## config.mk

```make
export PLATFORM = ihp-sg13g2
export DESIGN_NAME = serial_pattern_tx
export DESIGN_NICKNAME = d
export VERILOG_FILES = /design/src/rtl/serial_pattern_tx.sv
export SDC_FILE = /design/constraint.sdc
export NUM_CORES = 1
export LEC_CHECK = 0
export BUFFER_PORTS_ARGS = -buffer_cell sg13g2_buf_2
export CAP_MARGIN = 20
export CORE_AREA = 25 25 88 91
export CTS_BUF_LIST = sg13g2_buf_4 sg13g2_buf_8
export DETAILED_ROUTE_END_ITERATION = 8
export DIE_AREA = 0 0 113 116
export GPL_TIMING_DRIVEN = 1
export PLACE_DENSITY = 0.67
export RECOVER_POWER = 50
export SYNTH_ARGS = -nofsm -noshare
export SYNTH_HDL_FRONTEND = slang
export SYNTH_SLANG_ARGS = --single-unit
```

## constraint.sdc

```tcl
create_clock -name clk -period 2.4 [get_ports clk]
set_input_delay 0.24 -clock clk [delete_from_list [all_inputs] [get_ports clk]]
set_output_delay 0.24 -clock clk [all_outputs]
set_load 0.02 [all_outputs]
```

## src/rtl/serial_pattern_tx.sv

```systemverilog
// serial_pattern_tx
//   Serial bit-stream source for the consecutive-bit detector. Parallel words
//   are accepted over a valid/ready handshake and shifted out MSB-first on w,
//   one bit per clock. expected_z is a cycle-accurate model of the detector's
//   z output (z=1 in the cycle after two equal consecutive w values).
//
//   Optional feature: define PARITY_EN to append one even-parity bit
//   (XOR of the accepted word) after the WIDTH payload bits.
//
// Ports
//   clk         rising-edge clock
//   Reset       synchronous active-high reset
//   data_in     word to transmit, sampled on accept
//   load_valid  data_in valid
//   load_ready  transmitter can accept a word this cycle
//   w           serial bit to the detector (registered)
//   w_valid     w carries a payload (or parity) bit this cycle
//   busy        word in flight (FSM not in IDLE)
//   done        one-cycle pulse after the final bit slot of a word
//   expected_z  predicted detector z, aligned to the detector's z
//
// Handshake: a word is accepted at a rising edge where load_valid and
// load_ready are both 1. load_valid is ignored while load_ready is 0, and
// data_in is not looked at again after the accept.

module serial_pattern_tx #(
    parameter int unsigned WIDTH      = 8,
    parameter bit          IDLE_LEVEL = 1'b0
) (
    input  logic             clk,
    input  logic             Reset,
    input  logic [WIDTH-1:0] data_in,
    input  logic             load_valid,
    output logic             load_ready,
    output logic             w,
    output logic             w_valid,
    output logic             busy,
    output logic             done,
    output logic             expected_z
);

    // One-hot state vector; the PARITY bit only exists with the feature on.
`ifdef PARITY_EN
    localparam int NS       = 3;
    localparam int S_PARITY = 2;
`else
    localparam int NS       = 2;
`endif
    localparam int S_IDLE  = 0;
    localparam int S_SHIFT = 1;
    localparam int CW      = $clog2(WIDTH);

    logic [NS-1:0]    state_q, state_d;
    logic [WIDTH-1:0] shreg_q, shreg_d;
    logic [CW-1:0]    cnt_q, cnt_d;
`ifdef PARITY_EN
    logic             parity_q, parity_d;
`endif

    logic accept;
    logic last_bit;
    logic w_d, w_valid_d, done_d;

    // Detector model state
    logic seen_q;
    logic prev_q;

    // ------------------------------------------------------------------
    // State register (also holds the registered outputs)
    // ------------------------------------------------------------------
    always_ff @(posedge clk) begin
        if (Reset) begin
            state_q    <= NS'(1) << S_IDLE;
            shreg_q    <= '0;
            cnt_q      <= '0;
`ifdef PARITY_EN
            parity_q   <= 1'b0;
`endif
            w          <= IDLE_LEVEL;
            w_valid    <= 1'b0;
            done       <= 1'b0;
            seen_q     <= 1'b0;
            prev_q     <= 1'b0;
            expected_z <= 1'b0;
        end else begin
            state_q    <= state_d;
            shreg_q    <= shreg_d;
            cnt_q      <= cnt_d;
`ifdef PARITY_EN
            parity_q   <= parity_d;
`endif
            w          <= w_d;
            w_valid    <= w_valid_d;
            done       <= done_d;
            // The detector samples w every clock; z follows one cycle after
            // the second of two equal samples.
            seen_q     <= 1'b1;
            prev_q     <= w;
            expected_z <= seen_q && (w == prev_q);
        end
    end

    // ------------------------------------------------------------------
    // Next-state logic
    // ------------------------------------------------------------------
    always_comb begin
        state_d = '0;
        shreg_d = shreg_q;
        cnt_d   = cnt_q;
`ifdef PARITY_EN
        parity_d = accept ? ^data_in : parity_q;
`endif
        if (accept) begin
            // Also covers a back-to-back accept during the last-bit slot.
            state_d[S_SHIFT] = 1'b1;
            shreg_d          = data_in;
            cnt_d            = CW'(WIDTH - 1);
        end else if (state_q[S_SHIFT]) begin
            if (cnt_q != '0) begin
                state_d[S_SHIFT] = 1'b1;
                shreg_d          = shreg_q << 1;
                cnt_d            = cnt_q - 1'b1;
            end else begin
`ifdef PARITY_EN
                state_d[S_PARITY] = 1'b1;
`else
                state_d[S_IDLE]   = 1'b1;
`endif
            end
        end else begin
            // IDLE with no accept, or PARITY with no follow-on word.
            state_d[S_IDLE] = 1'b1;
        end
    end

    // ------------------------------------------------------------------
    // Output logic
    // ------------------------------------------------------------------
    always_comb begin
        last_bit = state_q[S_SHIFT] && (cnt_q == '0);
`ifdef PARITY_EN
        load_ready = state_q[S_IDLE] || state_q[S_PARITY];
        done_d     = state_q[S_PARITY];
`else
        load_ready = state_q[S_IDLE] || last_bit;
        done_d     = last_bit;
`endif
        accept    = load_valid && load_ready;
        busy      = !state_q[S_IDLE];
        w_valid_d = !state_d[S_IDLE];
        // w is loaded with the bit that belongs to the upcoming cycle.
        if (state_d[S_SHIFT]) begin
            w_d = shreg_d[WIDTH-1];
`ifdef PARITY_EN
        end else if (state_d[S_PARITY]) begin
            w_d = parity_d;
`endif
        end else begin
            w_d = IDLE_LEVEL;
        end
    end

endmodule

```

==> results.cfg, run 1 <==
[outcome]
status = completed

[setup_path]
critPathBufInv = 3
startpoint_type = flop
path_class = flop to output pin
cp.depth = 5
critPathMaxFanout = 8
r2r_cells = 6
path_cells = nor3_2, a21oi_2, inv_2, buf_1, buf_2
arrival_ns = 1.00
r2r-start = cnt_q[1]$_SDFFE_PP0P_
cp.required_ns = 2.16
cp_slowest_cell = dfrbpq_1
critPathMaxStageDelay_ns = 0.22
reg2reg_to = shreg_q[1]$_SDFFE_PP0P_
endpoint_kind = output pin
critPathTopFamily = buffers and inverters
ff2ff_setup_slack_ns = 1.35

[detailed_routing]
ant_nets = 0
drtIter0Drc = 58
route.detailed.drc = 0
routed_wl_mm = 2.66
viasPerCell = 5.17
vias = 636
dr.pass1.iters = 4
wl_per_cell_um = 21.6

[clock_tree]
clk_path_buf_depth = 2
cts_buffers = 5
postCtsHoldBufs = 0
clock_latency_ns = 0.19
cts_max_level = 2
cts_root_buf = buf_4
cts_setup_buffers = 0
ctsResizeCount = 0
cts_tree = built
cts_sinks = 17
clk_pin_slew_ns = 0.04

[cells_and_area]
syn_to_final_growth_pct = 21.6
final_area_um2 = 1810
final_nets = 133
layout_common_cells = dfrbpq_1 (17), tiehi (17), buf_1 (12)
layout-drive-gt1-share = 0.163
num_antenna_cells = 0
utilization = 0.451

[global_route]
gr-total-overflow = 0
grt_usage = 0.0309
antenna_found_initial = 0
grt_start_max_net_pins = 9
grt_pass1_vias = 637
grt_pass1_wl_mm = 4.20

[sta]
drv_slew = 0
final-hold-violation-count = 0
min_period_over_period = 0.518
rsz0062_at_grt = no
setup_viol_count_final = 0
worst_pin_slew_ns = 0.171
slew-limit-headroom = 0.932
drv_fanout = 0
min_period_ns = 1.24
finalSetupTns_ns = 0
max_freq_ghz = 0.804
worst_slack_ns = 1.16
skew_ns = 0.00353

[synthesis]
yosys_warnings = 1
muxShareOfSynthArea = 0
yosysSeqAreaShare = 0.561
synth-seq-cells = 17
yosys.cell_types.count = 24
synth_compound_area_frac = 0.203
syn_area_per_cell_um2 = 17.9
netlist_instances = 83
synth_simple_gate_area_frac = 0.154
synth_area_um2 = 1490
synth_comb_area_leader = compound AO/OA/AOI/OAI gates
synth-xor-area-share = 0.00977

[power]
leakage_nw = 145
power.total_uw = 630
ir_worst_vdd_uv = 1220
power_density_nw_per_um2 = 349

[worst_hold_path]
holdCritStartpoint = Reset
hold_path_depth = 2
hold_path_end = prev_q$_SDFF_PP0_
hold_path.class = primary input to flop

[placed_design]
hpwl_mm = 2.16
port_buffers = 16
dp_slack_ns = 1.37
place_congestion = 0.490
placedInstanceArea_um2 = 1730

[die]
core_um2 = 4010
dieArea_um2 = 13100
start_util = 0.371
rows = 17
die_h_um = 116
pin_count = 17
die_w_um = 113
tap_cells = 0

[job]
maxCapViolations = 0
==> flip-flops by register name, summed over array words and instances (netlist names) <==
name and flops:
expected_z 1, done 1, state_q 1, cnt_q 3, w_valid 1, shreg_q 7
w 1, seen_q 1, prev_q 1
==> per-layer routing <==
layer | routed length (µm) | GRT usage | share of wire | up-vias
Metal1 | - | - | - | 370
Metal2 | 1380 | 0.0721 | 0.52 | 264
Metal3 | 1270 | 0.0532 | 0.48 | 2
Metal4 | 4 | 0 | 0.0015 | 0
Metal5 | 0 | 0 | 0 | -
==> layout make-up <==
type                       instances  area, µm²
sequential                        17        833
clock inverter                     3       16.3
inverter                           7       39.9
clock buffer                       5       72.6
timing repair buffer              22        178
multi-input combinational         52        544
fill                             246       2200
tie                               17        123
==> kinds of logic after synthesis <==
kind of cell / after synthesis
flops: 17
other cells: 1
simple gates: 24
compound gates: 27
xor+xnor: 1
buf+inv: 13
==> cell usage after synthesis <==
cell type	instances	area (µm²)
nor3_1	2	18.1
nand3_1	2	18.1
and3_1	2	25.4
or3_1	1	12.7
nand2b_1	1	9.07
xnor2_1	1	14.5
nor2b_1	1	9.07
nand2_2	2	21.8
a221oi_1	6	87.1
a21oi_1	9	81.6
nor3_2	1	16.3
inv_1	6	32.7
o21ai_1	3	27.2
buf_1	2	14.5
inv_2	1	7.26
buf_4	2	29.0
a22oi_1	6	65.1
a21oi_2	1	14.5
buf_2	2	18.1
and2_1	6	54.4
dfrbpq_1	17	833
a21o_1	2	25.4
nor2_1	6	43.5
tiehi	1	7.26
==> worst register-to-register path, delay by kind of cell (launching register included) <==
kind | cells | stage delay [ns]
AOI/OAI and AO/OA | 2 | 0.27
buffers and inverters | 2 | 0.21
DFF | 1 | 0.22
and+or+nand+nor | 2 | 0.20
==> worst max path at each step <==
stage	from	to	slack, ns
after floorplan	cnt_q[2]$_SDFFE_PP0P_	shreg_q[0]$_SDFFE_PP0P_	1.55
final	cnt_q[1]$_SDFFE_PP0P_	load_ready	1.16
after detailed placement	cnt_q[1]$_SDFFE_PP0P_	load_ready	1.37
after global placement	cnt_q[1]$_SDFFE_PP0P_	shreg_q[5]$_SDFFE_PP0P_	1.41
after CTS	cnt_q[1]$_SDFFE_PP0P_	load_ready	1.16
after global routing	cnt_q[1]$_SDFFE_PP0P_	load_ready	1.04
==> metrics by stage <==
stage / hold slack [ns] / cells
after floorplan: 0.248 / 99
after global placement: 0.257 / 115
after detailed placement: 0.272 / 115
after CTS: 0.170 / 123
after global routing: 0.188 / 123
final: 0.189 / 123
==> where the power goes <==
| part | internal, mW | total (mW) | switching, mW |
|---|---|---|---|
| Sequential | 0.408 | 0.418 | 0.0103 |
| Combinational | 0.0258 | 0.0662 | 0.0404 |
| Clock | 0.0801 | 0.145 | 0.0652 |
| Total | 0.514 | 0.630 | 0.116 |
Power figures use the tool's default switching activity.
==> run 2, diff against run 1 <==
==> constraint.sdc (replaced) <==
create_clock -name clk -period 1.2 [get_ports clk]
set_input_delay 0.12 -clock clk [delete_from_list [all_inputs] [get_ports clk]]
set_output_delay 0.12 -clock clk [all_outputs]
set_load 0.02 [all_outputs]
==> results.cfg, run 2 (synthesis results as in run 1) <==
[outcome]
status = completed

[detailed_routing]
route.detailed.drc = 0
routed_wl_mm = 2.64
vias = 678
dr.pass1.iters = 4
ant_nets = 0
drtIter0Drc = 68
wl_per_cell_um = 21.3
viasPerCell = 5.47

[die]
die_w_um = 113
pin_count = 17
tap_cells = 0
die_h_um = 116
rows = 17
core_um2 = 4010
start_util = 0.371
dieArea_um2 = 13100

[cells_and_area]
final_cells = 124
utilization = 0.452
num_antenna_cells = 0
final_nets = 134
regMostFlops = shreg_q
layout_common_cells = dfrbpq_1 (17), tiehi (17), buf_1 (13)
syn_to_final_growth_pct = 22.1
layout-drive-gt1-share = 0.161
largest_reg_flops = 7
reg_top3 = shreg_q (7), cnt_q (3)

[sta]
drv_slew = 0
finalSetupTns_ns = 0
drv_fanout = 0
min_period_over_period = 0.929
min_period_ns = 1.11
worst_pin_slew_ns = 0.149
hold_ws_ns = 0.109
setup_viol_count_final = 0
skew_ns = 0.00111
max_freq_ghz = 0.897
slew-limit-headroom = 0.941
rsz0062_at_grt = no
final-hold-violation-count = 0

[setup_path]
startpoint_type = flop
r2r-start = cnt_q[2]$_SDFFE_PP0P_
cp_slowest_cell = dfrbpq_1
reg2reg_to = shreg_q[5]$_SDFFE_PP0P_
r2r_cells = 6
startpoint = cnt_q[2]$_SDFFE_PP0P_
critPathMaxFanout = 7
cp.required_ns = 1.08
endpoint_kind = output pin
ff2ff_setup_slack_ns = 0.17
path_class = flop to output pin
critPathMaxStageDelay_ns = 0.20
path_cells = nor3_2, a21oi_2, inv_2, buf_1, buf_2
arrival_ns = 0.99

[clock_tree]
clk_path_buf_depth = 2
cts_max_level = 2
postCtsHoldBufs = 0
clock_latency_ns = 0.18
ctsResizeCount = 0
cts_sinks = 17
cts_setup_buffers = 0
cts_tree = built
clk_pin_slew_ns = 0.04
cts_buffers = 5
cts_root_buf = buf_4

[global_route]
antenna_found_initial = 0
gr-total-overflow = 0
grt_pass1_vias = 750
grt_pass1_wl_mm = 4.53
grt_usage = 0.0320
grt_start_max_net_pins = 9

[worst_hold_path]
hold_path_end = prev_q$_SDFF_PP0_
hold_path.class = primary input to flop
hold_path_depth = 2
holdCritStartpoint = Reset

[power]
leakage_nw = 144
power_density_nw_per_um2 = 696
ir_worst_vdd_uv = 3370

[placed_design]
dpl.cell_count = 116
place_congestion = 0.492
port_buffers = 16
hpwl_mm = 2.15

[job]
maxCapViolations = 0
==> run 2: cell types whose count changed in the layout (fill, tap and decap cells not counted) <==
cell / previous run / this run
buf_1: 12 / 13
==> run 2: area by class of cell <==
type                       count  area, µm²
fill                         248       2200
sequential                    17        833
multi-input combinational     52        544
timing repair buffer          23        185
tie                           17        123
clock buffer                   5       72.6
inverter                       7       39.9
clock inverter                 3       16.3
==> run 2: stage by stage <==
stage	power, mW	cell area, µm²	setup WS, ns
2_1_floorplan	0.938	1600	0.352
3_3_place_gp	0.979	1740	0.217
3_5_place_dp	0.980	1740	0.184
4_1_cts	1.28	1830	0.0875
5_1_grt	1.32	1810	0.000149
6_report	1.26	1810	0.0853
==> run 2: worst max path at each step <==
stage	end	slack, ns	cells past startpoint
finish	load_ready	0.09	5
global route	load_ready	0.0001	5
CTS	load_ready	0.09	5
detailed placement	shreg_q[5]$_SDFFE_PP0P_	0.18	6
global placement	shreg_q[6]$_SDFFE_PP0P_	0.22	6
floorplan	shreg_q[0]$_SDFFE_PP0P_	0.35	6
==> run 2: critical path: cells and delay by family, from the launching register on <==
family                 cells  cell delay (ns)
and+or+nand+nor            1             0.14
DFF                        1             0.20
AOI/OAI and AO/OA          1             0.10
buffers and inverters      3             0.38
==> run 2: metal layers <==
metal | up-vias | GRT usage | wire, µm
Metal5 | - | 0 | 0
Metal1 | 372 | - | -
Metal3 | 12 | 0.0540 | 1330
Metal2 | 294 | 0.0759 | 1280
Metal4 | 0 | 0 | 36
==> run 2: report_power, final <==
group / internal (mW) / switching, mW
Clock: 0.160 / 0.134
Combinational: 0.0526 / 0.0826
Sequential: 0.816 / 0.0186
Total: 1.03 / 0.235
==> run 3, diff against run 2 <==
--- a/config.mk
+++ b/config.mk
@@ -5,6 +5,7 @@
 export SDC_FILE = /design/constraint.sdc
 export NUM_CORES = 1
 export LEC_CHECK = 0
+export ABC_AREA = 1
 export BUFFER_PORTS_ARGS = -buffer_cell sg13g2_buf_2
 export CAP_MARGIN = 20
 export CORE_AREA = 25 25 88 91
@@ -12,7 +13,7 @@
 export DETAILED_ROUTE_END_ITERATION = 8
 export DIE_AREA = 0 0 113 116
 export GPL_TIMING_DRIVEN = 1
-export PLACE_DENSITY = 0.67
+export PLACE_DENSITY = 0.7
 export RECOVER_POWER = 50
 export SYNTH_ARGS = -nofsm -noshare
 export SYNTH_HDL_FRONTEND = slang
==> results.cfg, run 3 <==
[synthesis]
synthTopCellsByCount = nand2_1 (28), dfrbpq_1 (18), nand3_1 (14)
synth_ff_type = dfrbpq_1
synth.most_common_cell = nand2_1
synth_top_area_frac = 0.557
netlist_instances = 103
yosys_warnings = 1
yosys.cell_types.count = 17
synth-seq-cells = 18
syn_area_per_cell_um2 = 15.4
synth_area_um2 = 1580
yosysSeqAreaShare = 0.557
ys_top_cells_by_area = dfrbpq_1 (56%), nand2_1 (13%), nand3_1 (8.0%)
synth_largest_area_cell = dfrbpq_1

[global_route]
gr-total-overflow = 0
grt_pass1_vias = 750
grt_start_max_net_pins = 9
grt_usage = 0.0321
antenna_found_initial = 0
grt_pass1_wl_mm = 4.44

[cells_and_area]
layout_common_cells = nand2_1 (28), dfrbpq_1 (18), tiehi (18)
final_nets = 163
final_common_cell = nand2_1
regMostFlops = shreg_q
largest_reg_flops = 8
layout-drive-gt1-share = 0.164
syn_to_final_growth_pct = 25.8
reg_top3 = shreg_q (8), cnt_q (3)
num_antenna_cells = 0

[setup_path]
startpoint_type = flop
arrival_ns = 0.96
startpoint = cnt_q[0]$_SDFFE_PP0P_
path_cells = nor2_2, nand3_1, nand2_2, buf_1, buf_2
critPathMaxStageDelay_ns = 0.20
critPathMaxFanout = 4
cp_slowest_cell = dfrbpq_1
critPathBufInv = 2
ff2ff_setup_slack_ns = 0.13
critPathTopFamily = simple AND/OR/NAND/NOR gates
r2r-start = cnt_q[0]$_SDFFE_PP0P_
endpoint_kind = output pin
cp.required_ns = 1.08
path_class = flop to output pin

[power]
power_density_nw_per_um2 = 668
intPower_mw = 1.08
leakage_nw = 132
ir_worst_vdd_uv = 8860
seq_power_share = 0.661
combinationalPowerShare = 0.117
power.switching_uw = 248
p_clk_frac = 0.222
switching_share = 0.186

[sta]
min_period_ns = 1.08
skew_ns = 0.00254
finalSetupTns_ns = 0
min_period_over_period = 0.899
hold_ws_ns = 0.116
max_freq_ghz = 0.927
setup_viol_count_final = 0
worst_pin_slew_ns = 0.174
slew-limit-headroom = 0.931
drv_slew = 0
final-hold-violation-count = 0
rsz0062_at_grt = no
drv_fanout = 0

[clock_tree]
cts_max_level = 2
cts_root_buf = buf_4
cts_tree = built
cts_sinks = 18
clk_path_buf_depth = 2
clock_latency_ns = 0.19
clk_pin_slew_ns = 0.04
cts_buffers = 5

[die]
die_w_um = 113
core_um2 = 4010
pin_count = 17
rows = 17
die_h_um = 116
start_util = 0.395
tap_cells = 0
dieArea_um2 = 13100

[detailed_routing]
viasPerCell = 4.92
routed_wl_mm = 2.85
vias = 748
wl_per_cell_um = 18.7
drtIter0Drc = 38
ant_nets = 0
route.detailed.drc = 0
dr.pass1.iters = 4

[worst_hold_path]
hold_path.class = primary input to flop
holdCritStartpoint = data_in[0]

[placed_design]
place_congestion = 0.520
port_buffers = 16
hpwl_mm = 2.20

[outcome]
status = completed

[job]
maxCapViolations = 0
-- run 3: changes by cell type in the layout (fill, tap and decap cells not counted), moves of 2 or more --
cell	before	now
and2_1	6	0
inv_1	9	14
nand3_1	2	14
a221oi_1	6	0
nand2_1	0	28
a22oi_1	6	0
buf_1	13	16
nor2_1	6	3
nand2_2	2	4
o21ai_1	3	0
nor3_1	2	0
nor2b_1	1	3
-- run 3: final timing paths --
check | endpoint | depth (start not counted)
worst min register to register | expected_z$_SDFF_PP0_ | 1
worst max-delay path | load_ready | 5
worst max register to register | shreg_q[3]$_SDFFE_PP0P_ | 8
worst min-delay path | shreg_q[0]$_SDFFE_PP0P_ | 3
-- run 3: cell type report --
class	instances	area [µm²]
Fill cell	249	2020
Sequential cell	18	882
Multi-Input combinational cell	68	593
Timing Repair Buffer	28	230
Tie cell	18	131
Clock buffer	5	72.6
Inverter	13	72.6
Clock inverter	2	10.9
-- run 3: kinds of logic after synthesis --
family,after synthesis,share of synthesized area
other,1,0.00458
and+or+nand+nor,54,0.282
buffers and inverters,16,0.0641
DFF,18,0.557
xor gates and xnor gates,1,0.00916
AOI/OAI and AO/OA,13,0.0836
-- run 3: tightest hold or removal path, stage by stage --
cell and delay, ns:
buf_2 0.06, nand2_1 0.03, a21oi_1 0.06
-- run 3: what timing repair did --
action | CTS | global route
hold buffers | 0 | 0
gates resized for setup | 0 | 0
endpoints found under the hold margin | 0 | 0
setup endpoints to repair | 0 | 8
setup buffers | 0 | 6
-- run 3: routing by layer --
metal | routed length [µm] | global-route usage | vias up
Metal3 | 1290 | 0.0524 | 14
Metal5 | 0 | 0 | -
Metal2 | 1500 | 0.0784 | 316
Metal1 | - | - | 418
Metal4 | 55 | 0 | 0
-- run 3: power groups by stage --
stage | Sequential, mW | Clock (mW) | Combinational [mW]
2_1_floorplan | 0.889 | 0 | 0.0947
3_3_place_gp | 0.887 | 0 | 0.146
3_5_place_dp | 0.889 | 0 | 0.150
4_1_cts | 0.880 | 0.305 | 0.151
5_1_grt | 0.882 | 0.332 | 0.178
6_report | 0.880 | 0.296 | 0.156
-- run 3: per-stage QoR --
step | instance area (µm²) | worst slack, ns | utilization | power, mW | cells
after detailed placement | 1880 | 0.0860 | 0.468 | 1.04 | 139
final | 1990 | 0.121 | 0.497 | 1.33 | 152
after CTS | 1960 | 0.0621 | 0.489 | 1.34 | 146
after global placement | 1880 | 0.173 | 0.468 | 1.03 | 139
after floorplan | 1710 | 0.201 | - | 0.984 | 120
after global routing | 1990 | 0.000616 | 0.497 | 1.39 | 152
